This run uses the IHP SG13G2 PDK with a modified .lib file. The gates' delay, capacitance and power values were changed, so the results differ from those of the original IHP SG13G2. The other PDK files (.lef, .gds, wire RC) are unchanged.

===== config.mk =====
export PLATFORM = ihp-sg13g2
export DESIGN_NAME = gan_inference_sequencer_flat
export DESIGN_NICKNAME = d
export VERILOG_FILES = /design/src/rtl/gan_seq_pkg.sv /design/src/rtl/gan_inference_sequencer_if.sv /design/src/rtl/gan_lfsr16.sv /design/src/rtl/gan_inference_sequencer.sv /design/src/flat_wrapper.sv
export SDC_FILE = /design/constraint.sdc
export NUM_CORES = 1
export LEC_CHECK = 0
export ABC_AREA = 1
export BUFFER_PORTS_ARGS = -buffer_cell sg13g2_buf_2
export CORE_MARGIN = 22
export CORE_UTILIZATION = 59
export DETAILED_ROUTE_END_ITERATION = 8
export GPL_ROUTABILITY_DRIVEN = 0
export GPL_TIMING_DRIVEN = 0
export LIB_FILES = /design/modified/sg13g2_stdcell_typ_1p20V_25C.lib
export PLACE_DENSITY = 0.85
export SYNTH_ARGS = -nofsm -noshare
export SYNTH_HDL_FRONTEND = slang
export SYNTH_HIERARCHICAL = 1
export SYNTH_SLANG_ARGS = --single-unit

===== constraint.sdc =====
create_clock -name clk -period 2.9 [get_ports clk]
set_clock_uncertainty 0.2 [all_clocks]
set_input_delay 0.29 -clock clk [delete_from_list [all_inputs] [get_ports clk]]
set_output_delay 0.29 -clock clk [all_outputs]
set_load 0.005 [all_outputs]

===== src/rtl/gan_seq_pkg.sv =====
// Shared types and constants for the GAN inference sequencer.
// Includes the Galois LFSR step used for generated noise.
package gan_seq_pkg;
   localparam int          Q15_W      = 16;
   localparam int          NUM_PIXELS = 9;
   localparam int          NUM_WORDS  = 10;
   localparam logic [15:0] LFSR_MASK  = 16'hB400;

   typedef enum logic [1:0] {
      ST_IDLE,
      ST_START,
      ST_WAIT,
      ST_STREAM
   } seq_state_e;

   // Galois form: shift right, fold the mask in when a one falls out.
   function automatic logic [15:0] lfsr_step(input logic [15:0] s);
      return s[0] ? ((s >> 1) ^ LFSR_MASK) : (s >> 1);
   endfunction
endpackage


===== src/rtl/gan_inference_sequencer_if.sv =====
// Command, GAN-core and result-stream signals of the sequencer.
// The slave modport is the sequencer; master is the surrounding system.
interface gan_inference_sequencer_if;
   import gan_seq_pkg::*;

   logic                        cmd_valid;
   logic                        cmd_ready;
   logic                        cmd_mode;
   logic [Q15_W-1:0]            cmd_noise_0;
   logic [Q15_W-1:0]            cmd_noise_1;
   logic [7:0]                  cmd_count;
   logic                        cmd_abort;
   logic                        gan_start;
   logic [Q15_W-1:0]            gan_noise_0;
   logic [Q15_W-1:0]            gan_noise_1;
   logic [NUM_PIXELS*Q15_W-1:0] gan_image;
   logic [Q15_W-1:0]            gan_disc_prob;
   logic                        gan_done;
   logic                        out_valid;
   logic                        out_ready;
   logic [Q15_W-1:0]            out_data;
   logic [3:0]                  out_index;
   logic                        out_last;
   logic                        busy;
   logic                        timeout_err;

   modport slave (
      input  cmd_valid, cmd_mode, cmd_noise_0, cmd_noise_1, cmd_count, cmd_abort,
      input  gan_image, gan_disc_prob, gan_done, out_ready,
      output cmd_ready, gan_start, gan_noise_0, gan_noise_1,
      output out_valid, out_data, out_index, out_last, busy, timeout_err
   );

   modport master (
      output cmd_valid, cmd_mode, cmd_noise_0, cmd_noise_1, cmd_count, cmd_abort,
      output gan_image, gan_disc_prob, gan_done, out_ready,
      input  cmd_ready, gan_start, gan_noise_0, gan_noise_1,
      input  out_valid, out_data, out_index, out_last, busy, timeout_err
   );
endinterface


===== src/rtl/gan_lfsr16.sv =====
// 16-bit Galois LFSR noise source; advances one step per enabled cycle.
// A zero seed would lock up, so it is replaced by 1.
module gan_lfsr16
   import gan_seq_pkg::*;
#(
   parameter logic [15:0] LFSR_SEED = 16'hACE1
) (
   input  logic        clk,
   input  logic        rst_n,
   input  logic        i_step,
   output logic [15:0] o_state
);
   localparam logic [15:0] SEED_EFF = (LFSR_SEED == 16'h0000) ? 16'h0001 : LFSR_SEED;

   logic [15:0] r_state;

   always_ff @(posedge clk or negedge rst_n) begin
      if (!rst_n)      r_state <= SEED_EFF;
      else if (i_step) r_state <= lfsr_step(r_state);
   end

   assign o_state = r_state;
endmodule


===== src/rtl/gan_inference_sequencer.sv =====
// Runs a GAN core N times per command, supplying noise and streaming
// each generated image plus discriminator probability as 10 words.
module gan_inference_sequencer
   import gan_seq_pkg::*;
#(
   parameter int          TIMEOUT_CYCLES = 1024,
   parameter logic [15:0] LFSR_SEED      = 16'hACE1
) (
   input logic                      clk,
   input logic                      rst_n,
   gan_inference_sequencer_if.slave bus
);
   localparam int               TMR_W    = $clog2(TIMEOUT_CYCLES + 1);
   localparam logic [TMR_W-1:0] TMR_LAST = TMR_W'(TIMEOUT_CYCLES - 1);

   seq_state_e       r_state;
   logic             r_mode;
   logic [7:0]       r_remaining;
   logic [TMR_W-1:0] r_timer;
   logic             r_timeout;
   logic [Q15_W-1:0] r_noise_0, r_noise_1, r_out_data;
   logic [3:0]       r_word;
   logic             r_last;
   logic [Q15_W-1:0] r_buf [NUM_WORDS];

   logic [Q15_W-1:0] w_lfsr;
   logic             w_abort, w_accept, w_hs, w_reload, w_lfsr_step;

   assign w_abort  = bus.cmd_abort && (r_state != ST_IDLE);
   assign w_accept = bus.cmd_valid && (r_state == ST_IDLE);
   assign w_hs     = (r_state == ST_STREAM) && bus.out_ready && !w_abort;
   assign w_reload = w_hs && (r_word == 4'(NUM_WORDS - 1)) && (r_remaining > 8'd1);
   // LFSR noise takes two steps per run: one on entry to START, one during it.
   assign w_lfsr_step = (w_accept && bus.cmd_mode) || (w_reload && r_mode) ||
                        ((r_state == ST_START) && r_mode);

   gan_lfsr16 #(.LFSR_SEED(LFSR_SEED)) u_lfsr (
      .clk     (clk),
      .rst_n   (rst_n),
      .i_step  (w_lfsr_step),
      .o_state (w_lfsr)
   );

   always_ff @(posedge clk or negedge rst_n) begin
      if (!rst_n) begin
         r_state     <= ST_IDLE;
         r_mode      <= 1'b0;
         r_remaining <= '0;
         r_timer     <= '0;
         r_timeout   <= 1'b0;
         r_noise_0   <= '0;
         r_noise_1   <= '0;
         r_out_data  <= '0;
         r_word      <= '0;
         r_last      <= 1'b0;
         for (int k = 0; k < NUM_WORDS; k++) r_buf[k] <= '0;
      end else if (w_abort) begin
         r_state     <= ST_IDLE;
         r_remaining <= '0;
      end else begin
         case (r_state)
            ST_IDLE: if (bus.cmd_valid) begin
               r_mode      <= bus.cmd_mode;
               r_remaining <= (bus.cmd_count == 8'd0) ? 8'd1 : bus.cmd_count;
               r_timeout   <= 1'b0;
               r_state     <= ST_START;
               r_noise_0   <= bus.cmd_mode ? w_lfsr            : bus.cmd_noise_0;
               r_noise_1   <= bus.cmd_mode ? lfsr_step(w_lfsr) : bus.cmd_noise_1;
            end
            ST_START: begin
               r_state <= ST_WAIT;
               r_timer <= TMR_W'(1);
            end
            ST_WAIT: if (bus.gan_done) begin
               for (int k = 0; k < NUM_PIXELS; k++)
                  r_buf[k] <= bus.gan_image[k*Q15_W +: Q15_W];
               r_buf[NUM_WORDS-1] <= bus.gan_disc_prob;
               r_out_data <= bus.gan_image[Q15_W-1:0];
               r_word     <= '0;
               r_last     <= 1'b0;
               r_state    <= ST_STREAM;
            end else if (r_timer >= TMR_LAST) begin
               r_timeout   <= 1'b1;
               r_remaining <= '0;
               r_state     <= ST_IDLE;
            end else begin
               r_timer <= r_timer + TMR_W'(1);
            end
            ST_STREAM: if (bus.out_ready) begin
               if (r_word == 4'(NUM_WORDS - 1)) begin
                  if (r_remaining > 8'd1) begin
                     r_remaining <= r_remaining - 8'd1;
                     r_state     <= ST_START;
                     if (r_mode) begin
                        r_noise_0 <= w_lfsr;
                        r_noise_1 <= lfsr_step(w_lfsr);
                     end
                  end else begin
                     r_remaining <= '0;
                     r_state     <= ST_IDLE;
                  end
               end else begin
                  r_word     <= r_word + 4'd1;
                  r_out_data <= r_buf[r_word + 4'd1];
                  r_last     <= (r_word == 4'(NUM_WORDS - 2));
               end
            end
            default: r_state <= ST_IDLE;
         endcase
      end
   end

   assign bus.cmd_ready   = (r_state == ST_IDLE);
   assign bus.busy        = (r_state != ST_IDLE);
   assign bus.gan_start   = (r_state == ST_START);
   assign bus.out_valid   = (r_state == ST_STREAM);
   assign bus.gan_noise_0 = r_noise_0;
   assign bus.gan_noise_1 = r_noise_1;
   assign bus.out_data    = r_out_data;
   assign bus.out_index   = r_word;
   assign bus.out_last    = r_last;
   assign bus.timeout_err = r_timeout;
endmodule


===== src/flat_wrapper.sv =====
// flat-port wrapper written by rule: the top's interface ports become plain ports
module gan_inference_sequencer_flat import gan_seq_pkg::*;
#(
   parameter int          TIMEOUT_CYCLES = 1024,
   parameter logic [15:0] LFSR_SEED      = 16'hACE1
)
  (clk, rst_n, bus_cmd_valid, bus_cmd_mode, bus_cmd_noise_0, bus_cmd_noise_1, bus_cmd_count, bus_cmd_abort, bus_gan_image, bus_gan_disc_prob, bus_gan_done, bus_out_ready, bus_cmd_ready, bus_gan_start, bus_gan_noise_0, bus_gan_noise_1, bus_out_valid, bus_out_data, bus_out_index, bus_out_last, bus_busy, bus_timeout_err);
  gan_inference_sequencer_if bus_i ();
  input logic clk;
  input logic rst_n;
  input wire logic [$bits(bus_i.cmd_valid)-1:0] bus_cmd_valid;
  input wire logic [$bits(bus_i.cmd_mode)-1:0] bus_cmd_mode;
  input wire logic [$bits(bus_i.cmd_noise_0)-1:0] bus_cmd_noise_0;
  input wire logic [$bits(bus_i.cmd_noise_1)-1:0] bus_cmd_noise_1;
  input wire logic [$bits(bus_i.cmd_count)-1:0] bus_cmd_count;
  input wire logic [$bits(bus_i.cmd_abort)-1:0] bus_cmd_abort;
  input wire logic [$bits(bus_i.gan_image)-1:0] bus_gan_image;
  input wire logic [$bits(bus_i.gan_disc_prob)-1:0] bus_gan_disc_prob;
  input wire logic [$bits(bus_i.gan_done)-1:0] bus_gan_done;
  input wire logic [$bits(bus_i.out_ready)-1:0] bus_out_ready;
  output wire logic [$bits(bus_i.cmd_ready)-1:0] bus_cmd_ready;
  output wire logic [$bits(bus_i.gan_start)-1:0] bus_gan_start;
  output wire logic [$bits(bus_i.gan_noise_0)-1:0] bus_gan_noise_0;
  output wire logic [$bits(bus_i.gan_noise_1)-1:0] bus_gan_noise_1;
  output wire logic [$bits(bus_i.out_valid)-1:0] bus_out_valid;
  output wire logic [$bits(bus_i.out_data)-1:0] bus_out_data;
  output wire logic [$bits(bus_i.out_index)-1:0] bus_out_index;
  output wire logic [$bits(bus_i.out_last)-1:0] bus_out_last;
  output wire logic [$bits(bus_i.busy)-1:0] bus_busy;
  output wire logic [$bits(bus_i.timeout_err)-1:0] bus_timeout_err;
  assign bus_i.cmd_valid = bus_cmd_valid;
  assign bus_i.cmd_mode = bus_cmd_mode;
  assign bus_i.cmd_noise_0 = bus_cmd_noise_0;
  assign bus_i.cmd_noise_1 = bus_cmd_noise_1;
  assign bus_i.cmd_count = bus_cmd_count;
  assign bus_i.cmd_abort = bus_cmd_abort;
  assign bus_i.gan_image = bus_gan_image;
  assign bus_i.gan_disc_prob = bus_gan_disc_prob;
  assign bus_i.gan_done = bus_gan_done;
  assign bus_i.out_ready = bus_out_ready;
  assign bus_cmd_ready = bus_i.cmd_ready;
  assign bus_gan_start = bus_i.gan_start;
  assign bus_gan_noise_0 = bus_i.gan_noise_0;
  assign bus_gan_noise_1 = bus_i.gan_noise_1;
  assign bus_out_valid = bus_i.out_valid;
  assign bus_out_data = bus_i.out_data;
  assign bus_out_index = bus_i.out_index;
  assign bus_out_last = bus_i.out_last;
  assign bus_busy = bus_i.busy;
  assign bus_timeout_err = bus_i.timeout_err;
  gan_inference_sequencer #(.TIMEOUT_CYCLES(TIMEOUT_CYCLES), .LFSR_SEED(LFSR_SEED)) u_core (.clk(clk), .rst_n(rst_n), .bus(bus_i));
endmodule

===== ihp-sg13g2_excerpts/config.mk =====
# From ihp-sg13g2/config.mk (excerpt)
# The design's config.mk overrides what is set with ?=.
export DONT_USE_CELLS += \
sg13g2_lgcp_1 \
sg13g2_sighold \
sg13g2_slgcp_1 \
sg13g2_dfrbp_2
export IO_PLACER_V ?= Metal2
export IO_PLACER_H ?= Metal3
export CORE_MARGIN ?= 17.5
export PLACE_DENSITY ?= 0.65
export MIN_ROUTING_LAYER    ?= Metal2
export MAX_ROUTING_LAYER    ?= Metal5

===== ihp-sg13g2_excerpts/tech.lef =====
# From ihp-sg13g2/lef/sg13g2_tech.lef (excerpt)
LAYER Metal2
  TYPE ROUTING ;
  DIRECTION VERTICAL ;
  PITCH 0.48 ;
  WIDTH 0.20 ;
END Metal2
LAYER Metal3
  TYPE ROUTING ;
  DIRECTION HORIZONTAL ;
  PITCH 0.42 ;
  WIDTH 0.20 ;
END Metal3
LAYER Metal4
  TYPE ROUTING ;
  DIRECTION VERTICAL ;
  PITCH 0.48 ;
  WIDTH 0.20 ;
END Metal4
LAYER Metal5
  TYPE ROUTING ;
  DIRECTION HORIZONTAL ;
  PITCH 0.42 ;
  WIDTH 0.20 ;
END Metal5
# From ihp-sg13g2/lef/sg13g2_stdcell.lef (excerpt)
SITE CoreSite
  CLASS CORE ;
  SIZE 0.48 BY 3.78 ;
END CoreSite

===== ihp-sg13g2_excerpts/setRC.tcl =====
# From ihp-sg13g2/setRC.tcl (excerpt)
# kohm/um and pF/um, for estimates until the routed wires are extracted.
set_layer_rc -layer Metal2 -resistance 2.53519E-03 -capacitance 1.69121E-04
set_layer_rc -layer Metal3 -resistance 1.54329E-03 -capacitance 1.82832E-04
set_layer_rc -layer Metal4 -resistance 6.31424E-04 -capacitance 1.66454E-04
set_layer_rc -layer Metal5 -resistance 6.84051E-04 -capacitance 8.57431E-05
set_wire_rc -signal -resistance 2.07259E-03 -capacitance 1.73072E-04
set_wire_rc -clock -resistance 2.48603E-03 -capacitance 1.44812E-04

===== ihp-sg13g2_excerpts/modified/cells.lib =====
/* modified .lib: these are not the original PDK's values */
/* An excerpt, not the whole library; the values are the modified ones that the flow read. Cells:
   for some kinds of gate, the type with the most instances after synthesis of run 1. It also covers
   part of the worst setup path after layout of run 1. Delay tables are given for some arcs of that
   path, cut to the rows and columns near its slews and loads. Where several tables fit an arc's
   edges, the slowest sets its delay; tables that set no delay on this path are left out. Further
   tables are examples, with their first few index points only. Other cells, attributes and tables
   are omitted. */
/* /design/modified/sg13g2_stdcell_typ_1p20V_25C.lib (modified) */
library (sg13g2_stdcell_typ_1p20V_25C) {
  delay_model : table_lookup;
  capacitive_load_unit (1,pf);
  leakage_power_unit : "1pW";
  time_unit : "1ns";
  voltage_unit : "1V";
  input_threshold_pct_fall : 50;
  input_threshold_pct_rise : 50;
  nom_voltage : 1.2;
  output_threshold_pct_fall : 50;
  output_threshold_pct_rise : 50;
  slew_lower_threshold_pct_fall : 20;
  slew_lower_threshold_pct_rise : 20;
  slew_upper_threshold_pct_fall : 80;
  slew_upper_threshold_pct_rise : 80;
  power_lut_template (POWER_7x7ds1) {
    variable_1 : input_transition_time;
    variable_2 : total_output_net_capacitance;
  }
  lu_table_template (TIMING_DELAY_7x7ds1) {
    variable_1 : input_net_transition;
    variable_2 : total_output_net_capacitance;
  }
  power_lut_template (passive_POWER_7x1ds1) {
    variable_1 : input_transition_time;
  }
  cell (sg13g2_a22oi_1) {
    area : 10.8486;
    cell_leakage_power : 99.9828;
    pin (Y) {
      direction : "output";
      function : "!((A1*A2)+(B1*B2))";
      timing () {
        related_pin : "A1";
        timing_sense : negative_unate;
        timing_type : combinational;
        cell_rise (TIMING_DELAY_7x7ds1) {
          index_1 ("0.0186, 0.0966, 0.174");
          index_2 ("0.001, 0.0234, 0.039");
          values ( \
            "0.0367712, 0.126174, 0.187504", \
            "0.055779, 0.148822, 0.210406", \
            "0.0670823, 0.167674, 0.229808" \
          );
        }
      }
    }
    pin (A1) {
      direction : "input";
      capacitance : 0.00322775;
    }
    pin (A2) {
      direction : "input";
      capacitance : 0.00321952;
    }
    pin (B1) {
      direction : "input";
      capacitance : 0.00315938;
    }
    pin (B2) {
      direction : "input";
      capacitance : 0.00313601;
    }
  }
  cell (sg13g2_and2_1) {
    area : 9.072;
    cell_leakage_power : 89.4465;
    pin (X) {
      direction : "output";
      function : "(A*B)";
      timing () {
        related_pin : "A";
        timing_sense : positive_unate;
        timing_type : combinational;
        cell_rise (TIMING_DELAY_7x7ds1) {
          index_1 ("0.0186, 0.0966, 0.174");
          index_2 ("0.001, 0.0234, 0.039");
          values ( \
            "0.0696124, 0.141836, 0.187724", \
            "0.103412, 0.176657, 0.222466", \
            "0.125592, 0.199705, 0.24575" \
          );
        }
      }
    }
    pin (A) {
      direction : "input";
      capacitance : 0.00279682;
    }
    pin (B) {
      direction : "input";
      capacitance : 0.00278973;
    }
  }
  cell (sg13g2_buf_1) {
    area : 7.2576;
    cell_leakage_power : 79.4282;
    pin (X) {
      direction : "output";
      function : "A";
      timing () {
        related_pin : "A";
        timing_sense : positive_unate;
        timing_type : combinational;
        cell_rise (TIMING_DELAY_7x7ds1) {
          index_1 ("0.0186, 0.0966");
          index_2 ("0.039, 0.0648, 0.108");
          values ( \
            "0.163658, 0.237744, 0.361498", \
            "0.198661, 0.272631, 0.396575" \
          );
        }
      }
    }
    pin (A) {
      direction : "input";
      capacitance : 0.00212759;
    }
  }
  cell (sg13g2_buf_2) {
    area : 9.072;
    pin (X) {
      direction : "output";
      function : "A";
      timing () {
        related_pin : "A";
        timing_sense : positive_unate;
        timing_type : combinational;
        cell_rise (TIMING_DELAY_7x7ds1) {
          index_1 ("0.0186, 0.0966, 0.174, 0.3294, 0.6408");
          index_2 ("0.001, 0.0468, 0.078");
          values ( \
            "0.0577503, 0.129988, 0.175066", \
            "0.0963137, 0.169665, 0.214693", \
            "0.121265, 0.196142, 0.241239", \
            "0.157376, 0.236609, 0.280972", \
            "0.206965, 0.296381, 0.340279" \
          );
        }
      }
    }
    pin (A) {
      direction : "input";
      capacitance : 0.0024621;
    }
  }
  cell (sg13g2_dfrbpq_1) {
    area : 48.9888;
    cell_leakage_power : 387.992;
    pin (Q) {
      direction : "output";
      function : "IQ";
      timing () {
        related_pin : "CLK";
        timing_sense : non_unate;
        timing_type : rising_edge;
        cell_rise (TIMING_DELAY_7x7ds1) {
          index_1 ("0.0186, 0.0966");
          index_2 ("0.001, 0.0234");
          values ( \
            "0.134428, 0.190538", \
            "0.166739, 0.223344" \
          );
        }
      }
    }
    pin (CLK) {
      direction : "input";
      capacitance : 0.00229883;
      internal_power () {
        rise_power (passive_POWER_7x1ds1) {
          index_1 ("0.0186, 0.0966");
          values ( \
            "0.00872697, 0.0084218" \
          );
        }
      }
    }
    pin (D) {
      direction : "input";
      capacitance : 0.00117828;
    }
    pin (RESET_B) {
      direction : "input";
      capacitance : 0.00422193;
    }
    ff (IQ,IQN) {
      clear : "RESET_B'";
      clocked_on : "CLK";
      next_state : "D";
    }
  }
  cell (sg13g2_inv_1) {
    area : 5.4432;
    cell_leakage_power : 39.692;
    pin (Y) {
      direction : "output";
      function : "!(A)";
      timing () {
        related_pin : "A";
        timing_sense : negative_unate;
        timing_type : combinational;
        cell_fall (TIMING_DELAY_7x7ds1) {
          index_1 ("0.0186, 0.0966, 0.174");
          index_2 ("0.001, 0.0234, 0.039");
          values ( \
            "0.0163047, 0.0591615, 0.0874186", \
            "0.032541, 0.096637, 0.127495", \
            "0.0413336, 0.124554, 0.160861" \
          );
        }
      }
    }
    pin (A) {
      direction : "input";
      capacitance : 0.0029248;
    }
  }
  cell (sg13g2_mux2_1) {
    area : 18.144;
    cell_leakage_power : 118.243;
    pin (X) {
      direction : "output";
      function : "(!S*A0)+(S*A1)";
      timing () {
        related_pin : "S";
        timing_sense : negative_unate;
        timing_type : combinational;
        when : "(A0 * !A1)";
        cell_fall (TIMING_DELAY_7x7ds1) {
          index_1 ("0.3294, 0.6408");
          index_2 ("0.001, 0.0234, 0.039");
          values ( \
            "0.127556, 0.165165, 0.185855", \
            "0.152998, 0.190621, 0.211365" \
          );
        }
      }
      internal_power () {
        related_pin : "S";
        rise_power (POWER_7x7ds1) {
          index_1 ("0.0186, 0.0966, 0.174");
          index_2 ("0.001, 0.0234, 0.039");
          values ( \
            "0.00671681, 0.00699845, 0.0070188", \
            "0.00664922, 0.00691658, 0.0069598", \
            "0.00662613, 0.0068411, 0.00688668" \
          );
        }
      }
    }
    pin (A0) {
      direction : "input";
      capacitance : 0.00230786;
    }
    pin (A1) {
      direction : "input";
      capacitance : 0.00239423;
    }
    pin (S) {
      direction : "input";
      capacitance : 0.00419176;
    }
  }
  cell (sg13g2_nand2_1) {
    area : 7.2576;
    cell_leakage_power : 39.8103;
    pin (Y) {
      direction : "output";
      function : "!(A*B)";
      timing () {
        related_pin : "A";
        timing_sense : negative_unate;
        timing_type : combinational;
        cell_rise (TIMING_DELAY_7x7ds1) {
          index_1 ("0.0186, 0.0966, 0.174");
          index_2 ("0.001, 0.0234");
          values ( \
            "0.0168113, 0.0642766", \
            "0.0323421, 0.0958396", \
            "0.0400927, 0.120848" \
          );
        }
      }
    }
    pin (A) {
      direction : "input";
      capacitance : 0.00314566;
    }
    pin (B) {
      direction : "input";
      capacitance : 0.00324615;
    }
  }
  cell (sg13g2_nor2_1) {
    area : 7.2576;
    cell_leakage_power : 58.8757;
    pin (Y) {
      direction : "output";
      function : "!(A+B)";
      timing () {
        related_pin : "B";
        timing_sense : negative_unate;
        timing_type : combinational;
        cell_rise (TIMING_DELAY_7x7ds1) {
          index_1 ("0.0186, 0.0966, 0.174");
          index_2 ("0.001, 0.0234");
          values ( \
            "0.025165, 0.119198", \
            "0.041406, 0.144263", \
            "0.0501787, 0.167879" \
          );
        }
      }
    }
    pin (A) {
      direction : "input";
      capacitance : 0.00234132;
    }
    pin (B) {
      direction : "input";
      capacitance : 0.00224768;
    }
  }
  cell (sg13g2_nor3_1) {
    area : 9.072;
    pin (Y) {
      direction : "output";
      function : "!(A+B+C)";
      timing () {
        related_pin : "C";
        timing_sense : negative_unate;
        timing_type : combinational;
        cell_rise (TIMING_DELAY_7x7ds1) {
          index_1 ("0.0186, 0.0966");
          index_2 ("0.001, 0.0234");
          values ( \
            "0.0390287, 0.181691", \
            "0.0567489, 0.202577" \
          );
        }
      }
    }
    pin (A) {
      direction : "input";
      capacitance : 0.00231845;
    }
    pin (B) {
      direction : "input";
      capacitance : 0.00232714;
    }
    pin (C) {
      direction : "input";
      capacitance : 0.00223205;
    }
  }
  cell (sg13g2_o21ai_1) {
    area : 9.072;
    cell_leakage_power : 83.5824;
    pin (Y) {
      direction : "output";
      function : "!((A1+A2)*B1)";
      timing () {
        related_pin : "A1";
        timing_sense : negative_unate;
        timing_type : combinational;
        cell_rise (TIMING_DELAY_7x7ds1) {
          index_1 ("0.0186, 0.0966");
          index_2 ("0.001, 0.0234, 0.039");
          values ( \
            "0.0374312, 0.125231, 0.185351", \
            "0.053395, 0.143378, 0.203656" \
          );
        }
      }
      internal_power () {
        related_pin : "B1";
        rise_power (POWER_7x7ds1) {
          index_1 ("0.0186, 0.0966");
          index_2 ("0.001, 0.0234, 0.039");
          values ( \
            "0.00117378, 0.00152972, 0.00152444", \
            "0.00106748, 0.00136613, 0.00139314" \
          );
        }
      }
    }
    pin (A1) {
      direction : "input";
      capacitance : 0.00276467;
    }
    pin (A2) {
      direction : "input";
      capacitance : 0.00273929;
    }
    pin (B1) {
      direction : "input";
      capacitance : 0.0026319;
    }
  }
  cell (sg13g2_or2_2) {
    area : 10.8864;
    cell_leakage_power : 141.22;
    pin (X) {
      direction : "output";
      function : "(A+B)";
      timing () {
        related_pin : "A";
        timing_sense : positive_unate;
        timing_type : combinational;
        cell_rise (TIMING_DELAY_7x7ds1) {
          index_1 ("0.0186, 0.0966");
          index_2 ("0.001, 0.0468");
          values ( \
            "0.0392807, 0.0815303", \
            "0.063792, 0.106495" \
          );
        }
      }
    }
    pin (A) {
      direction : "input";
      capacitance : 0.00230872;
    }
    pin (B) {
      direction : "input";
      capacitance : 0.00214661;
    }
  }
  cell (sg13g2_xnor2_1) {
    area : 14.5152;
    cell_leakage_power : 109.07;
    pin (Y) {
      direction : "output";
      function : "!(A^B)";
      timing () {
        related_pin : "A";
        timing_sense : non_unate;
        timing_type : combinational;
        cell_rise (TIMING_DELAY_7x7ds1) {
          index_1 ("0.0186, 0.0966");
          index_2 ("0.001, 0.0234, 0.039");
          values ( \
            "0.0473246, 0.162181, 0.240422", \
            "0.0712859, 0.190167, 0.268725" \
          );
        }
      }
    }
    pin (A) {
      direction : "input";
      capacitance : 0.00432878;
    }
    pin (B) {
      direction : "input";
      capacitance : 0.003918;
    }
  }
}

# results with the modified .lib
; ---- Word-level counts from Yosys, hierarchy flattened
; Cells that the tools add are included.
[word_totals]
reg_bits = 252
input_bits = 207
output_inout_bits = 58
elab_cells = 133
[op_classes]
add_sub_neg = 3
n_lt_le_gt_ge = 3
n_eq_ne = 21
n_mux = 54
n_bitwise = 3
reduce_logical = 28
[ops]
columns = operator, count
row1 = 2-to-1 mux 16 bit, 18
row2 = case mux 16 bit (2 select lines), 3
row3 = binary-select mux 16 bit (select 4 bit), 1
row4 = 2-to-1 mux 8 bit, 8
row5 = case mux 8 bit (3 select lines), 1
row6 = 2-to-1 mux 11 bit, 2
row7 = case mux 11 bit (2 select lines), 1
row8 = 2-to-1 mux 2 bit, 6
row9 = 2-to-1 mux 4 bit, 3
row10 = != test 2 bit (second input constant), 6
row11 = adder 11 x 1 -> 11 bit (second input constant), 1
row12 = >= comparator 11 x 10 -> 1 bit (second input constant), 1
row13 = AND reduction 5 bit, 2
row14 = nonzero test 2 bit, 5
row15 = logical AND 1 bit, 9
row16 = != test 3 x 2 -> 1 bit (second input constant), 3
row17 = == test 4 bit (second input constant), 2
row18 = greater-than comparator 8 x 1 -> 1 bit (second input constant), 1
row19 = logical NOT 8 bit, 1
row20 = != test 2 x 1 -> 1 bit (second input constant), 4
row21 = case mux 2 bit (4 select lines), 1
row22 = case mux 4 bit (2 select lines), 1
row23 = AND reduction 4 bit, 2
row24 = subtractor 8 x 1 -> 8 bit (second input constant), 1
row25 = other kinds (18), 29

; ---- Depth between registers and ports, before layout
; Gate-level depths: netlist of run 1.
[logic_depth]
depth_word = 9
mapped_depth = 12
mapped_depth_nobuf = 11

; ---- Hierarchy
; The synthesis of run 1 kept the hierarchy.
[modules_own_cells]
columns = mod, n_inst, cells_each, area_each_um2, seq_area_each_um2
row1 = gan_inference_sequencer, 1, 1017, 20093.3, 11561.4
row2 = gan_lfsr16, 1, 60, 1255.6, 783.8

; ---- Worst setup path after synthesis of run 1
; No wires, ideal clock.
[synth_path]
kind = input to register
from = input bus_cmd_abort
to = register u_core.u_lfsr.r_state[3], in the netlist u_core/u_lfsr/o_state[3]
setup_ns = 0.100
t_arrival_ns = 1.019
required_time_ns = 2.600
slack_ns = 1.580
path_stages = 8
path_buffers = 2
path_cell_list = inv_1 nor2_1 buf_1 nor3_1 a21oi_1 o21ai_1 buf_16 mux2_1
[synth_between]
elab_chain_cells = 8
[synth_lines]
columns = element, line_no
row1 = from (decl), flat_wrapper.sv:16  ; input wire logic [$bits(bus_i.cmd_abort)-1:0] bus_cmd_abort;
row2 = logical AND 1 bit, gan_inference_sequencer.sv:29  ; assign w_abort = bus.cmd_abort && (r_state != ST_IDLE);
row3 = logical NOT 1 bit, gan_inference_sequencer.sv:31  ; assign w_hs = (r_state == ST_STREAM) && bus.out_ready && !w_abort;
row4 = logical AND 1 bit, gan_inference_sequencer.sv:31
row5 = logical AND 1 bit (2 in series), gan_inference_sequencer.sv:32  ; assign w_reload = w_hs && (r_word == 4'(NUM_WORDS - 1)) && (r_remaining > 8'd1);
row6 = logical AND 1 bit, gan_inference_sequencer.sv:34  ; assign w_lfsr_step = (w_accept && bus.cmd_mode) || (w_reload && r_mode) ||
row7 = logical OR 1 bit (2 in series), gan_inference_sequencer.sv:34
row8 = via u_core.w_lfsr_step, gan_inference_sequencer.sv:27  ; logic w_abort, w_accept, w_hs, w_reload, w_lfsr_step;
row9 = to (signal assigned), gan_lfsr16.sv:19  ; else if (i_step) r_state <= lfsr_step(r_state);
row10 = to (decl), gan_lfsr16.sv:15  ; logic [15:0] r_state;
; The timed path passes the listed nets, and every way through them passes these cells.
; A chain may end at the register's enable or synchronous reset.

; ---- Worst setup path in the final report of run 1
[layout_path]
from = register u_core.r_state[1]
to = register u_core/r_buf[78] (netlist bit)
[layout_between]
elab_chain_cells = 4
word_cells_on_any_way = 5
cone_classes = eq/ne (1) / bitwise (1) / reduce/logical (3)
[layout_lines]
columns = element, line_no
row1 = from (decl), gan_inference_sequencer.sv:16  ; seq_state_e r_state;
row2 = from (signal assigned), gan_inference_sequencer.sv:46  ; r_state <= ST_IDLE;
row3 = from (signal assigned), gan_inference_sequencer.sv:58  ; r_state <= ST_IDLE;
row4 = from (signal assigned), gan_inference_sequencer.sv:66  ; r_state <= ST_START;
row5 = nonzero test 2 bit, gan_inference_sequencer.sv:29
row6 = logical AND 1 bit, gan_inference_sequencer.sv:29
row7 = inverter 1 bit (no line), -
row8 = AND reduction 3 bit (no line) (*), -
row9 = "to (signal, indexed assignment)", gan_inference_sequencer.sv:76  ; r_buf[k] <= bus.gan_image[k*Q15_W +: Q15_W];
row10 = "to (signal, indexed assignment)", gan_inference_sequencer.sv:77  ; r_buf[NUM_WORDS-1] <= bus.gan_disc_prob;
row11 = to (decl), gan_inference_sequencer.sv:24  ; logic [Q15_W-1:0] r_buf [NUM_WORDS];
; Mark *: on every way between the ends. The rest lies on a longest branch, timed or not.

; ---- Cells and area after synthesis of run 1, for the excerpt's cell types
[synth_cells_by_type]
columns = lib_cell, count, total_area_um2
row1 = dfrbpq_1, 252, 12345.2
row2 = mux2_1, 164, 2975.6
row3 = o21ai_1, 137, 1242.9
row4 = nand2_1, 107, 776.6
row5 = a22oi_1, 80, 867.9
row6 = nor2_1, 47, 341.1
row7 = inv_1, 44, 239.5
row8 = buf_1, 34, 246.8
row9 = buf_2, 27, 244.9
row10 = and2_1, 14, 127.0
row11 = nor3_1, 6, 54.4
row12 = xnor2_1, 5, 72.6
row13 = or2_2, 1, 10.9
row14 = other types (19), 159, 1803.5
row15 = total, 1077, 21348.8

; ---- Slew, load and delay along the final worst setup path of run 1
; With extracted wires. A load is pins plus wire; the timer also models wire resistance, so a delay can differ from the table's value at that load.
[layout_launch]
kind = register to register
launch_clock_arrival_ns = 0.3033
[layout_arcs]
columns = lib_cell, pins, edge_in_out, input_wire_delay_ns, input_transition_ns, fanout, output_load_pF, cell_delay_ns
row1 = dfrbpq_1, CLK -> Q, rise -> rise, 0.0000, 0.0256, 3, 0.0122, 0.1654
row2 = inv_1, A -> Y, rise -> fall, 0.0002, 0.0504, 3, 0.0087, 0.0405
row3 = nor2_1, B -> Y, fall -> rise, 0.0000, 0.0308, 3, 0.0156, 0.0896
row4 = inv_1, A -> Y, rise -> fall, 0.0002, 0.1015, 4, 0.0173, 0.0805
row5 = nor3_1, C -> Y, fall -> rise, 0.0002, 0.0629, 1, 0.0037, 0.0664
row6 = buf_2, A -> X, rise -> rise, 0.0000, 0.0638, 2, 0.0086, 0.0922
row7 = buf_1, A -> X, rise -> rise, 0.0001, 0.0316, 8, 0.0497, 0.1996
row8 = buf_2, A -> X, rise -> rise, 0.0003, 0.2132, 3, 0.0246, 0.1692
row9 = buf_1, A -> X, rise -> rise, 0.0007, 0.0667, 8, 0.0542, 0.2274
row10 = buf_2, A -> X, rise -> rise, 0.0025, 0.2321, 3, 0.0238, 0.1727
row11 = buf_1, A -> X, rise -> rise, 0.0001, 0.0657, 8, 0.0782, 0.2953
row12 = mux2_1, S -> X, rise -> fall, 0.0029, 0.3312, 1, 0.0134, 0.1484
[layout_capture]
t_arrival_ns = 2.0580
required_time_ns = 2.9029
slack_ns = 0.8449

# results with the modified .lib
==> impl_metrics.prom, run 1 <==
# TYPE chip_impl_metric gauge
chip_impl_metric{name="worst-slew-pin-transition",unit="ns"} 0.3313
chip_impl_info{name="most_common_cell_after_layout_fill_and_taps_aside",value="sg13g2_buf_2"} 1
chip_impl_metric{name="register_area",unit="sq um"} 12350
chip_impl_metric{name="insertion_delay",unit="ns"} 0.30
chip_impl_metric{name="postSynthRegisterBits",unit=""} 252
chip_impl_metric{name="wire_length_of_the_first_global_routing_pass",unit="um"} 99270
chip_impl_metric{name="power_frac_seq",unit="%"} 50.1
chip_impl_info{name="clk_tree_root_cell",value="sg13g2_buf_8"} 1
chip_impl_metric{name="fp.dieArea",unit="sq um"} 54870
chip_impl_metric{name="design.core.area",unit="sq um"} 35930
chip_impl_metric{name="design_power_total",unit="mW"} 12.44
chip_impl_metric{name="totalWireLength",unit="um"} 70510
chip_impl_metric{name="r2r_cells",unit=""} 11
chip_impl_metric{name="setup_viol",unit=""} 0
chip_impl_metric{name="initial_drc_count",unit=""} 1303
chip_impl_metric{name="number_of_antenna_violations_at_the_first_check_in_global_routing",unit=""} 0
chip_impl_metric{name="hold_depth",unit=""} 1
chip_impl_metric{name="post-cts-setup-buffer-count",unit=""} 0
chip_impl_metric{name="largest_driver_fanout_on_the_critical_path",unit=""} 8
chip_impl_metric{name="number_of_global_route_vias_before_repair",unit=""} 11560
chip_impl_metric{name="vias_per_cell",unit=""} 7.194
chip_impl_info{name="synthTopCellsByArea",value="sg13g2_dfrbpq_1, sg13g2_mux2_1, sg13g2_o21ai_1"} 1
chip_impl_metric{name="post_cts_resize_count",unit=""} 0
chip_impl_metric{name="clkSinkCount",unit=""} 252
chip_impl_metric{name="width_of_the_die",unit="um"} 234.2
chip_impl_metric{name="port_buffers",unit=""} 264
chip_impl_metric{name="power_switching",unit="mW"} 3.950
chip_impl_info{name="criticalPathCategory",value="reg -> reg"} 1
chip_impl_metric{name="global_route.overflow_total",unit=""} 0
chip_impl_metric{name="areaGrowthSynthToFinish",unit="%"} 37.90
chip_impl_metric{name="ys.warnings.count",unit=""} 5
chip_impl_info{name="hold_class",value="reg -> reg"} 1
chip_impl_info{name="min_delay_worst_endpoint",value="u_core/u_lfsr/o_state[14]$_DFFE_PN0P_"} 1
chip_impl_metric{name="internal_power",unit="mW"} 8.492
chip_impl_info{name="critical_path.startpoint",value="u_core/r_state[1]$_DFFE_PN0P_"} 1
chip_impl_metric{name="drv_fanout",unit=""} 0
chip_impl_metric{name="critical_path_arrival",unit="ns"} 2.06
chip_impl_metric{name="synthesis.nets",unit=""} 1284
chip_impl_metric{name="dp.final_hpwl",unit="um"} 44050
chip_impl_metric{name="synth_sequential_area_ratio",unit="%"} 57.83
chip_impl_metric{name="drt-wirelength-per-cell",unit="um"} 41.67
chip_impl_metric{name="cts.clk_slew.worst_paths",unit="ns"} 0.03
chip_impl_metric{name="clockPowerShare",unit="%"} 19.9
chip_impl_metric{name="postLayoutCoreUtil",unit="%"} 81.96
chip_impl_metric{name="dp.cells",unit=""} 1454
chip_impl_info{name="synth-main-ff-cell",value="sg13g2_dfrbpq_1"} 1
chip_impl_metric{name="timing.final.crit_period",unit="ns"} 2.055
chip_impl_metric{name="p_comb_share",unit="%"} 30.1
chip_impl_metric{name="grt_usage",unit="%"} 16.59
chip_impl_metric{name="tap_cells",unit=""} 0
chip_impl_metric{name="synth_area_per_cell",unit="sq um"} 19.83
chip_impl_metric{name="worst-endpoint-required",unit="ns"} 2.90
chip_impl_info{name="worst_hold_launch",value="u_core/u_lfsr/o_state[15]$_DFFE_PN1P_"} 1
chip_impl_metric{name="drtAntennaViolNets",unit=""} 0
chip_impl_metric{name="post_synth_num_cell_types",unit=""} 32
chip_impl_metric{name="p_per_area",unit="nW/um^2"} 422.6
chip_impl_info{name="critical_path.reg2reg.startpoint",value="u_core/r_state[1]$_DFFE_PN0P_"} 1
chip_impl_metric{name="p_sw_share",unit="%"} 31.75
chip_impl_metric{name="finalCritPeriodShare",unit="%"} 70.87
chip_impl_metric{name="ios",unit=""} 265
chip_impl_info{name="tritoncts",value="built"} 1
chip_impl_metric{name="firstDrtPassIters",unit=""} 7
chip_impl_metric{name="htreeDepth",unit=""} 3
chip_impl_metric{name="rows",unit=""} 50
chip_impl_metric{name="multiInputGateArea",unit="sq um"} 7916
chip_impl_metric{name="post_synth_inst_count",unit=""} 1077
chip_impl_metric{name="share_of_cells_above_drive_strength_1",unit="%"} 22.41
chip_impl_metric{name="ctsLongestPathBuffers",unit=""} 3
chip_impl_metric{name="worst_ir_drop_vdd",unit="mV"} 11.45
chip_impl_metric{name="count_of_pins_over_their_slew_limit",unit=""} 0
chip_impl_metric{name="leakagePower",unit="nW"} 433.6
chip_impl_metric{name="post-synth-top-area-fraction",unit="%"} 57.83
chip_impl_metric{name="cap_violations",unit=""} 0
chip_impl_metric{name="count_of_vias_placed_by_the_detailed_router",unit=""} 12170
chip_impl_info{name="most-common-layout-cells",value="sg13g2_buf_2, sg13g2_dfrbpq_1, sg13g2_dlygate4sd3_1"} 1
chip_impl_metric{name="drc_errors_left",unit=""} 0
chip_impl_metric{name="hold_violations",unit=""} 0
chip_impl_metric{name="number_of_buffers_inserted_during_clock_tree_synthesis",unit=""} 41
chip_impl_metric{name="worst_setup_slack_for_register_to_register_paths",unit="ns"} 0.84
chip_impl_info{name="end_kind",value="flop"} 1
chip_impl_metric{name="die_extent_in_y",unit="um"} 234.2
chip_impl_info{name="synth_top_area_cell",value="sg13g2_dfrbpq_1"} 1
chip_impl_info{name="r2r_end",value="u_core/r_buf[78]$_DFFE_PN0P_"} 1
chip_impl_metric{name="finalNonFillerCells",unit=""} 1692
chip_impl_info{name="status",value="finished clean"} 1
chip_impl_metric{name="finalNetCount",unit=""} 1899
chip_impl_metric{name="relSlewSlack",unit="%"} 86.79
chip_impl_metric{name="fill_cells",unit=""} 1095
chip_impl_metric{name="start_util",unit="%"} 59.43
chip_impl_metric{name="syn-cell-area",unit="sq um"} 21350
chip_impl_metric{name="grt_max_degree",unit=""} 9
chip_impl_info{name="rsz0062_at_grt",value="no"} 1
chip_impl_metric{name="fmax",unit="MHz"} 486.6
chip_impl_info{name="crit_path_launch_type",value="flop"} 1
chip_impl_metric{name="hold_slack",unit="ns"} 0.01882
==> cells in the mapped netlist, types with 2 or more instances <==
library cell	instances
sg13g2_dfrbpq_1	252
sg13g2_mux2_1	164
sg13g2_o21ai_1	137
sg13g2_nand2_1	107
sg13g2_a22oi_1	80
sg13g2_a21oi_1	58
sg13g2_nor2_1	47
sg13g2_inv_1	44
sg13g2_buf_1	34
sg13g2_buf_2	27
sg13g2_nor2b_1	21
sg13g2_nor2_2	16
sg13g2_and2_1	14
sg13g2_nand3_1	10
sg13g2_nor4_1	8
sg13g2_buf_4	6
sg13g2_buf_8	6
sg13g2_nor3_1	6
sg13g2_nand2b_1	5
sg13g2_xnor2_1	5
sg13g2_nand3b_1	4
sg13g2_nand4_1	4
sg13g2_nor3_2	4
sg13g2_nor4_2	4
sg13g2_inv_2	3
sg13g2_nand2_2	3
sg13g2_a221oi_1	2
sg13g2_buf_16	2
==> flip-flops by register name, summed over array words and instances, names as in the netlist <==
name	count
u_core/bus.out_index	4
u_core/r_timer	11
u_core/bus.gan_noise_1	16
u_core/bus.gan_noise_0	16
u_core/u_lfsr/o_state	16
u_core/bus.timeout_err	1
u_core/r_state	2
u_core/bus.out_data	16
u_core/r_buf	160
u_core/bus.out_last	1
u_core/r_mode	1
u_core/r_remaining	8
==> final cells by class <==
type / instances / share of cell area (%)
Buffer: 75 / 2.754
Clock buffer: 42 / 5.731
Inverter: 48 / 0.9490
Sequential cell: 252 / 41.93
Timing Repair Buffer: 572 / 21.73
Multi-Input combinational cell: 702 / 26.89
Antenna cell: 1 / 0.01849
==> stage by stage <==
stage	TNS (ns)	worst slack [ns]	cell area (sq um)
after detailed placement	0	0.9352	24570
after CTS	0	0.9471	29410
after global placement	-84.96	-0.4145	23750
after floorplan	0	1.580	21350
after global routing	0	0.7829	29440
final	0	0.8449	29440
==> metal layers <==
layer	routed length, um	track usage [%]	vias up
Metal5	97	0	-
Metal4	10250	4.124	26
Metal3	26770	21.61	1133
Metal2	33390	43.66	5788
Metal1	-	-	5226
==> worst max-delay path, stage by stage, from the launching register on <==
cell	delay, ns
sg13g2_dfrbpq_1	0.17
sg13g2_inv_1	0.04
sg13g2_nor2_1	0.09
sg13g2_inv_1	0.08
sg13g2_nor3_1	0.07
sg13g2_buf_2	0.09
sg13g2_buf_1	0.20
sg13g2_buf_2	0.17
sg13g2_buf_1	0.23
sg13g2_buf_2	0.17
sg13g2_buf_1	0.30
sg13g2_mux2_1	0.15
==> power groups by stage <==
stage	logic [mW]	clock network [mW]	registers [mW]
after floorplan	2.03	0	5.90
after global placement	3.01	0	6.09
after detailed placement	3.27	0	6.11
after CTS	3.43	2.35	6.11
after global routing	4.01	2.57	6.32
final	3.74	2.47	6.23
==> cell families after synthesis <==
group	Yosys count	synth area share, %
and+or+nand+nor	255	10.24
AOI/OAI and AO/OA	278	12.55
muxes	164	13.94
buffers and inverters	123	5.108
DFF	252	57.83
xor gates and xnor gates	5	0.3400
==> worst max path at each step <==
| stage | to | cells past startpoint | slack [ns] |
|---|---|---|---|
| floorplan | u_core/u_lfsr/o_state[3]$_DFFE_PN0P_ | 8 | 1.58 |
| global placement | u_core/r_timer[0]$_DFFE_PN0P_ | 1 | -0.41 |
| detailed placement | u_core/r_buf[41]$_DFFE_PN0P_ | 10 | 0.94 |
| CTS | u_core/r_buf[41]$_DFFE_PN0P_ | 11 | 0.95 |
| global route | u_core/r_buf[41]$_DFFE_PN0P_ | 11 | 0.78 |
| finish | u_core/r_buf[78]$_DFFE_PN0P_ | 11 | 0.84 |
==> repair_timing <==
action / 4_1_cts / 5_1_grt
hold endpoints to repair: 209 / 2
setup endpoints to repair: 0 / 0
hold buffers: 193 / 2
(Power assumes the default switching activity.)
==> inputs of run 2 (changes only) <==
CORE_UTILIZATION = 50   (was 59)
PLACE_DENSITY = 0.76   (was 0.85)
clock period = 1.65 ns   (was 2.9 ns; I/O delays follow)
# results with the modified .lib
==> impl_metrics.prom, run 2 (synthesis gave the netlist of run 1 again) <==
# TYPE chip_impl_metric gauge
chip_impl_metric{name="largest_register_ffs",unit=""} 160
chip_impl_metric{name="grt_usage",unit="%"} 13.11
chip_impl_info{name="clk_tree_root_cell",value="sg13g2_buf_8"} 1
chip_impl_metric{name="totalWireLength",unit="um"} 63660
chip_impl_metric{name="number_of_antenna_violations_at_the_first_check_in_global_routing",unit=""} 0
chip_impl_metric{name="largest_driver_fanout_on_the_critical_path",unit=""} 8
chip_impl_info{name="end_kind",value="flop"} 1
chip_impl_metric{name="p_sw_share",unit="%"} 29.68
chip_impl_metric{name="timing.final.crit_period",unit="ns"} 1.630
chip_impl_info{name="hold_class",value="reg -> reg"} 1
chip_impl_metric{name="number_of_buffers_inserted_during_clock_tree_synthesis",unit=""} 41
chip_impl_metric{name="relSlewSlack",unit="%"} 87.85
chip_impl_metric{name="dp.final_hpwl",unit="um"} 45000
chip_impl_metric{name="design.core.area",unit="sq um"} 42130
chip_impl_metric{name="p_per_area",unit="nW/um^2"} 716.0
chip_impl_metric{name="port_buffers",unit=""} 264
chip_impl_info{name="critical_path.cell_chain",value="inv_1 > nor2_1 > buf_1 > buf_1 > buf_1 > a22oi_1 > and2_1 > a21oi_1 > nor2_1 > o21ai_1"} 1
chip_impl_info{name="most_common_cell_after_layout_fill_and_taps_aside",value="sg13g2_buf_2"} 1
chip_impl_metric{name="leakagePower",unit="nW"} 585.3
chip_impl_metric{name="ctsLongestPathBuffers",unit=""} 3
chip_impl_metric{name="worst-endpoint-required",unit="ns"} 1.64
chip_impl_metric{name="setup_viol",unit=""} 0
chip_impl_metric{name="die_extent_in_y",unit="um"} 250.7
chip_impl_info{name="crit_path_launch_type",value="flop"} 1
chip_impl_metric{name="worst_ir_drop_vdd",unit="mV"} 10.15
chip_impl_metric{name="postLayoutCoreUtil",unit="%"} 70.85
chip_impl_metric{name="power_switching",unit="mW"} 6.343
chip_impl_info{name="tritoncts",value="built"} 1
chip_impl_metric{name="initial_drc_count",unit=""} 904
chip_impl_metric{name="hold_violations",unit=""} 0
chip_impl_metric{name="tap_cells",unit=""} 0
chip_impl_metric{name="cap_violations",unit=""} 0
chip_impl_metric{name="cts.clk_slew.worst_paths",unit="ns"} 0.03
chip_impl_metric{name="drv_fanout",unit=""} 0
chip_impl_metric{name="post-route-cell-area",unit="sq um"} 29850
chip_impl_metric{name="drt-wirelength-per-cell",unit="um"} 37.34
chip_impl_metric{name="share_of_cells_above_drive_strength_1",unit="%"} 24.63
chip_impl_metric{name="finalNetCount",unit=""} 1913
chip_impl_metric{name="count_of_vias_placed_by_the_detailed_router",unit=""} 11210
chip_impl_metric{name="max_stage_delay",unit="ns"} 0.24
chip_impl_metric{name="firstDrtPassIters",unit=""} 5
chip_impl_info{name="crit_path_frequent_cell",value="sg13g2_buf_1"} 1
chip_impl_info{name="timing.critical_path.slowest_stage_cell",value="sg13g2_buf_1"} 1
chip_impl_metric{name="global_route.overflow_total",unit=""} 0
chip_impl_info{name="criticalPathCategory",value="reg -> reg"} 1
chip_impl_metric{name="width_of_the_die",unit="um"} 250.7
chip_impl_metric{name="finalCritPeriodShare",unit="%"} 98.79
chip_impl_info{name="most-common-layout-cells",value="sg13g2_buf_2, sg13g2_dfrbpq_1, sg13g2_dlygate4sd3_1"} 1
chip_impl_metric{name="grt_max_degree",unit=""} 9
chip_impl_metric{name="drc_errors_left",unit=""} 0
chip_impl_metric{name="worst-slew-pin-transition",unit="ns"} 0.3045
chip_impl_info{name="status",value="finished clean"} 1
chip_impl_metric{name="start_util",unit="%"} 50.68
chip_impl_metric{name="clockPowerShare",unit="%"} 19.6
chip_impl_metric{name="dpl_cell_area",unit="sq um"} 24570
chip_impl_metric{name="rows",unit=""} 54
chip_impl_metric{name="areaGrowthSynthToFinish",unit="%"} 39.79
chip_impl_metric{name="fin_ws",unit="ns"} 0.01990
chip_impl_metric{name="insertion_delay",unit="ns"} 0.30
chip_impl_metric{name="internal_power",unit="mW"} 15.03
chip_impl_metric{name="count_of_pins_over_their_slew_limit",unit=""} 0
chip_impl_metric{name="worst_slack_after_detailed_placement",unit="ns"} -0.2949
chip_impl_metric{name="htreeDepth",unit=""} 3
chip_impl_metric{name="critical_path_arrival",unit="ns"} 1.62
chip_impl_metric{name="diodes",unit=""} 0
chip_impl_metric{name="clkSinkCount",unit=""} 252
chip_impl_info{name="max_flop_register",value="u_core/r_buf"} 1
chip_impl_metric{name="number_of_global_route_vias_before_repair",unit=""} 11320
chip_impl_metric{name="p_comb_share",unit="%"} 30.0
chip_impl_metric{name="fp.dieArea",unit="sq um"} 62830
chip_impl_metric{name="fmax",unit="MHz"} 613.5
chip_impl_metric{name="wire_length_of_the_first_global_routing_pass",unit="um"} 91230
chip_impl_metric{name="vias_per_cell",unit=""} 6.572
chip_impl_metric{name="drtAntennaViolNets",unit=""} 0
chip_impl_metric{name="ios",unit=""} 265
chip_impl_metric{name="power_frac_seq",unit="%"} 50.4
## run 2: cell types whose count changed in the layout (fill, tap and decap cells not counted)
cell                  before  now
sg13g2_buf_1             147  111
sg13g2_buf_2             291  314
sg13g2_dlygate4sd3_1     195  208
sg13g2_buf_4               6   17
sg13g2_buf_8              16   19
sg13g2_nor2_1             47   45
sg13g2_nor2_2             16   18
sg13g2_antennanp           1    0
sg13g2_inv_1              44   43
sg13g2_inv_2               3    4
sg13g2_nor4_1              8    7
sg13g2_nor4_2              4    5
## run 2: critical path: cells and delay by family, from the launching register on
| kind | cells | cell delay [ns] |
|---|---|---|
| AO/OA/AOI/OAI | 3 | 0.25 |
| AND/OR/NAND/NOR | 3 | 0.21 |
| buffers and inverters | 4 | 0.66 |
| flip-flops | 1 | 0.21 |
## run 2: path summary, 6_finish.rpt
check	start	to	slack, ns	depth (start not counted)
worst max-delay path	u_core/bus.out_index[0]$_DFFE_PN0P_	u_core/bus.out_data[6]$_DFFE_PN0P_	0.02	10
worst min-delay path	u_core/u_lfsr/o_state[5]$_DFFE_PN1P_	u_core/u_lfsr/o_state[4]$_DFFE_PN0P_	0.02	1
worst max register to register	u_core/bus.out_index[0]$_DFFE_PN0P_	u_core/bus.out_data[6]$_DFFE_PN0P_	0.02	10
worst min register to register	u_core/u_lfsr/o_state[5]$_DFFE_PN1P_	u_core/u_lfsr/o_state[4]$_DFFE_PN0P_	0.02	1
max in group asynchronous	rst_n	u_core/r_buf[97]$_DFFE_PN0P_	0.17	6
min in group asynchronous	rst_n	u_core/r_buf[94]$_DFFE_PN0P_	0.25	3
## run 2: final cells by class
| type | instances | area (sq um) |
|---|---|---|
| fill | 1709 | 12280 |
| multi-input combinational | 702 | 7934 |
| inverter | 48 | 281.2 |
| buffer | 75 | 827.4 |
| timing repair buffer | 586 | 6773 |
| clock buffer | 42 | 1687 |
| sequential | 252 | 12350 |
## run 2: stage by stage
stage / hold WS [ns] / std cells / total power, mW / setup TNS, ns
2_1_floorplan: -0.001692 / 1077 / 13.95 / 0
6_report: 0.01576 / 1705 / 21.37 / 0
3_3_place_gp: 0.0005373 / 1341 / 16.04 / -386.36
5_1_grt: 0.02961 / 1705 / 22.32 / -0.1295
3_5_place_dp: 0.009277 / 1454 / 16.48 / -27.43
4_1_cts: 0.01548 / 1705 / 20.97 / 0
## run 2: repair_timing
| item | CTS | global route |
|---|---|---|
| hold endpoints to repair | 223 | 0 |
| hold buffers | 208 | 0 |
| pin swaps | 1 | 1 |
| setup buffers | 1 | 0 |
| resized for setup | 35 | 23 |
| setup endpoints to repair | 144 | 131 |
## run 2: per-layer routing
metal / wire [um] / global-route usage, % / vias to the layer above
Metal1: - / - / 5257
Metal2: 31850 / 33.38 / 5334
Metal3: 27200 / 19.81 / 610
Metal4: 4597 / 0.8683 / 4
Metal5: 11 / 0 / -
## run 2: power by group through the flow
stage / clock, mW / sequential [mW] / combinational [mW]
5_1_grt: 4.38 / 11.0 / 6.97
3_3_place_gp: 0 / 10.7 / 5.34
3_5_place_dp: 0 / 10.7 / 5.76
4_1_cts: 4.16 / 10.7 / 6.12
2_1_floorplan: 0 / 10.4 / 3.57
6_report: 4.19 / 10.8 / 6.40
==> inputs of run 3 (changes only) <==
ABC_AREA = default   (was 1)
SLEW_MARGIN = 20   (was default)
# results with the modified .lib
==> impl_metrics.prom, run 3 <==
# TYPE chip_impl_metric gauge
chip_impl_info{name="status",value="finished clean"} 1
chip_impl_metric{name="htreeDepth",unit=""} 3
chip_impl_metric{name="hold_depth",unit=""} 2
chip_impl_metric{name="count_of_vias_placed_by_the_detailed_router",unit=""} 9877
chip_impl_metric{name="design.core.area",unit="sq um"} 42520
chip_impl_metric{name="share_of_cells_above_drive_strength_1",unit="%"} 26.34
chip_impl_metric{name="global_route.overflow_total",unit=""} 0
chip_impl_metric{name="port_buffers",unit=""} 264
chip_impl_metric{name="synthesis.nets",unit=""} 1103
chip_impl_metric{name="largest_driver_fanout_on_the_critical_path",unit=""} 3
chip_impl_metric{name="critical_path_arrival",unit="ns"} 1.62
chip_impl_metric{name="count_of_pins_over_their_slew_limit",unit=""} 0
chip_impl_metric{name="cap_violations",unit=""} 0
chip_impl_metric{name="number_of_global_route_vias_before_repair",unit=""} 10430
chip_impl_metric{name="grt_usage",unit="%"} 12.36
chip_impl_metric{name="drt-wirelength-per-cell",unit="um"} 40.20
chip_impl_metric{name="ys.warnings.count",unit=""} 5
chip_impl_metric{name="drv_fanout",unit=""} 0
chip_impl_metric{name="post_synth_num_cell_types",unit=""} 35
chip_impl_metric{name="post_synth_inst_count",unit=""} 896
chip_impl_info{name="synthTopCellsByArea",value="sg13g2_dfrbpq_1, sg13g2_mux2_1, sg13g2_mux4_1"} 1
chip_impl_metric{name="fmax",unit="MHz"} 614.5
chip_impl_metric{name="hold_slack",unit="ns"} 0.01640
chip_impl_info{name="synth-main-ff-cell",value="sg13g2_dfrbpq_1"} 1
chip_impl_metric{name="p_per_area",unit="nW/um^2"} 674.4
chip_impl_metric{name="ctsLongestPathBuffers",unit=""} 3
chip_impl_info{name="end_kind",value="flop"} 1
chip_impl_metric{name="die_extent_in_y",unit="um"} 252.4
chip_impl_info{name="most_frequent_cells_after_synthesis",value="sg13g2_dfrbpq_1, sg13g2_mux2_1, sg13g2_nand2_1, sg13g2_o21ai_1, sg13g2_a22oi_1"} 1
chip_impl_metric{name="syn-cell-area",unit="sq um"} 21720
chip_impl_info{name="max_flop_register",value="u_core/r_buf"} 1
chip_impl_metric{name="firstDrtPassIters",unit=""} 4
chip_impl_info{name="clk_tree_root_cell",value="sg13g2_buf_8"} 1
chip_impl_metric{name="r2r_cells",unit=""} 11
chip_impl_metric{name="relSlewSlack",unit="%"} 83.03
chip_impl_info{name="criticalPathCategory",value="in -> reg"} 1
chip_impl_metric{name="postLayoutCoreUtil",unit="%"} 70.81
chip_impl_metric{name="fp.dieArea",unit="sq um"} 63730
chip_impl_metric{name="number_of_buffers_inserted_during_clock_tree_synthesis",unit=""} 41
chip_impl_metric{name="width_of_the_die",unit="um"} 252.4
chip_impl_info{name="crit_path_launch_type",value="input port"} 1
chip_impl_metric{name="areaGrowthSynthToFinish",unit="%"} 38.60
chip_impl_metric{name="synth_area_per_cell",unit="sq um"} 24.25
chip_impl_metric{name="clkSinkCount",unit=""} 252
chip_impl_metric{name="drtAntennaViolNets",unit=""} 0
chip_impl_info{name="most_common_cell_after_layout_fill_and_taps_aside",value="sg13g2_buf_2"} 1
chip_impl_info{name="tritoncts",value="built"} 1
chip_impl_metric{name="largest_register_ffs",unit=""} 160
chip_impl_metric{name="worst_ir_drop_vdd",unit="mV"} 7.463
chip_impl_metric{name="vias_per_cell",unit=""} 6.537
chip_impl_metric{name="post-synth-top-area-fraction",unit="%"} 56.83
chip_impl_metric{name="drc_errors_left",unit=""} 0
chip_impl_metric{name="postSynthRegisterBits",unit=""} 252
chip_impl_metric{name="dp.final_hpwl",unit="um"} 42230
chip_impl_metric{name="rows",unit=""} 54
chip_impl_metric{name="number_of_antenna_violations_at_the_first_check_in_global_routing",unit=""} 0
chip_impl_info{name="synth_top_area_cell",value="sg13g2_dfrbpq_1"} 1
chip_impl_metric{name="tap_cells",unit=""} 0
chip_impl_metric{name="synth_sequential_area_ratio",unit="%"} 56.83
chip_impl_metric{name="worst-endpoint-required",unit="ns"} 1.64
chip_impl_metric{name="leakagePower",unit="nW"} 596.6
chip_impl_metric{name="worst-slew-pin-transition",unit="ns"} 0.4254
chip_impl_metric{name="start_util",unit="%"} 51.09
chip_impl_info{name="most-common-layout-cells",value="sg13g2_buf_2, sg13g2_dfrbpq_1, sg13g2_mux2_1"} 1
chip_impl_metric{name="timing.final.crit_period",unit="ns"} 1.627
chip_impl_info{name="yosys.cell_count.top_type",value="sg13g2_dfrbpq_1"} 1
chip_impl_metric{name="initial_drc_count",unit=""} 733
chip_impl_info{name="hold_class",value="reg -> reg"} 1
chip_impl_metric{name="insertion_delay",unit="ns"} 0.30
chip_impl_metric{name="wire_length_of_the_first_global_routing_pass",unit="um"} 88280
chip_impl_metric{name="diodes",unit=""} 0
chip_impl_metric{name="hold_violations",unit=""} 0
chip_impl_metric{name="cts.clk_slew.worst_paths",unit="ns"} 0.02
chip_impl_metric{name="totalWireLength",unit="um"} 60740
chip_impl_metric{name="finalCritPeriodShare",unit="%"} 98.62
chip_impl_metric{name="ios",unit=""} 265
chip_impl_metric{name="finalNetCount",unit=""} 1719
chip_impl_metric{name="setup_viol",unit=""} 0
chip_impl_metric{name="grt_max_degree",unit=""} 9
[run 3: kinds of logic after synthesis]
kind of cell | share of synthesized area (%)
mux | 26.41
xor+xnor | 0.6014
buf+inv | 4.469
flops | 56.83
simple gates | 6.824
compound gates | 4.863
[run 3: critical path, stage by stage]
cell and delay, ns:
sg13g2_dlygate4sd3_1 0.36, sg13g2_buf_2 0.09, sg13g2_nand2b_1 0.05, sg13g2_dlygate4sd3_1 0.39
sg13g2_a21oi_1 0.07, sg13g2_a22oi_1 0.05, sg13g2_dlygate4sd3_1 0.39, sg13g2_a21oi_1 0.05
[run 3: layer usage]
metal / global-route usage, % / vias to the layer above / wire, um / share of wire (%)
Metal1: - / 4726 / - / -
Metal2: 31.84 / 4796 / 32280 / 53
Metal3: 18.47 / 353 / 25860 / 43
Metal4: 0.6923 / 2 / 2604 / 4.3
Metal5: 0 / - / 3 / 0.0049
[run 3: power breakdown]
| part | switching [mW] | internal [mW] | total [mW] |
|---|---|---|---|
| combinational | 2.34 | 3.08 | 5.42 |
| clock | 1.67 | 2.54 | 4.21 |
| sequential | 1.07 | 9.60 | 10.7 |
[run 3: path summary, 6_finish.rpt]
path | startpoint | end | slack [ns]
setup / recovery | bus_gan_done | u_core/r_state[0]$_DFFE_PN0P_ | 0.02
hold / removal | u_core/u_lfsr/o_state[6]$_DFFE_PN1P_ | u_core/u_lfsr/o_state[5]$_DFFE_PN1P_ | 0.02
setup reg to reg | u_core/r_state[0]$_DFFE_PN0P_ | u_core/bus.out_data[13]$_DFFE_PN0P_ | 0.05
hold reg to reg | u_core/u_lfsr/o_state[6]$_DFFE_PN1P_ | u_core/u_lfsr/o_state[5]$_DFFE_PN1P_ | 0.02
max in group asynchronous | rst_n | u_core/r_remaining[3]$_DFFE_PN0P_ | 0.27
min in group asynchronous | rst_n | u_core/r_state[1]$_DFFE_PN0P_ | 0.16
[run 3: repair_timing]
| item | CTS | global route |
|---|---|---|
| setup endpoints to repair | 143 | 137 |
| setup buffers | 1 | 2 |
| gates resized for setup | 24 | 26 |
| pin swaps | 2 | 2 |
| hold buffers | 210 | 0 |
| hold endpoints to repair | 231 | 0 |
[run 3: cell type report]
| cell class | instances | area [sq um] |
|---|---|---|
| Fill cell | 1624 | 12410 |
| Sequential cell | 252 | 12350 |
| Multi-Input combinational cell | 559 | 8408 |
| Timing Repair Buffer | 573 | 6688 |
| Clock buffer | 42 | 1687 |
| Buffer | 65 | 872.7 |
| Inverter | 20 | 108.9 |
[run 3: metrics by stage]
| step | worst slack (ns) | std cells | setup TNS, ns | cell area, sq um | power [mW] |
|---|---|---|---|---|---|
| after floorplan | 0.4444 | 896 | 0 | 21720 | 13.57 |
| after global placement | -1.623 | 1160 | -385.01 | 24120 | 15.29 |
| after detailed placement | -0.2790 | 1256 | -19.69 | 24820 | 15.58 |
| after CTS | 0.001634 | 1509 | 0 | 29990 | 20.05 |
| after global routing | -0.02331 | 1511 | -0.02831 | 30110 | 21.16 |
| final | 0.02271 | 1511 | 0 | 30110 | 20.31 |
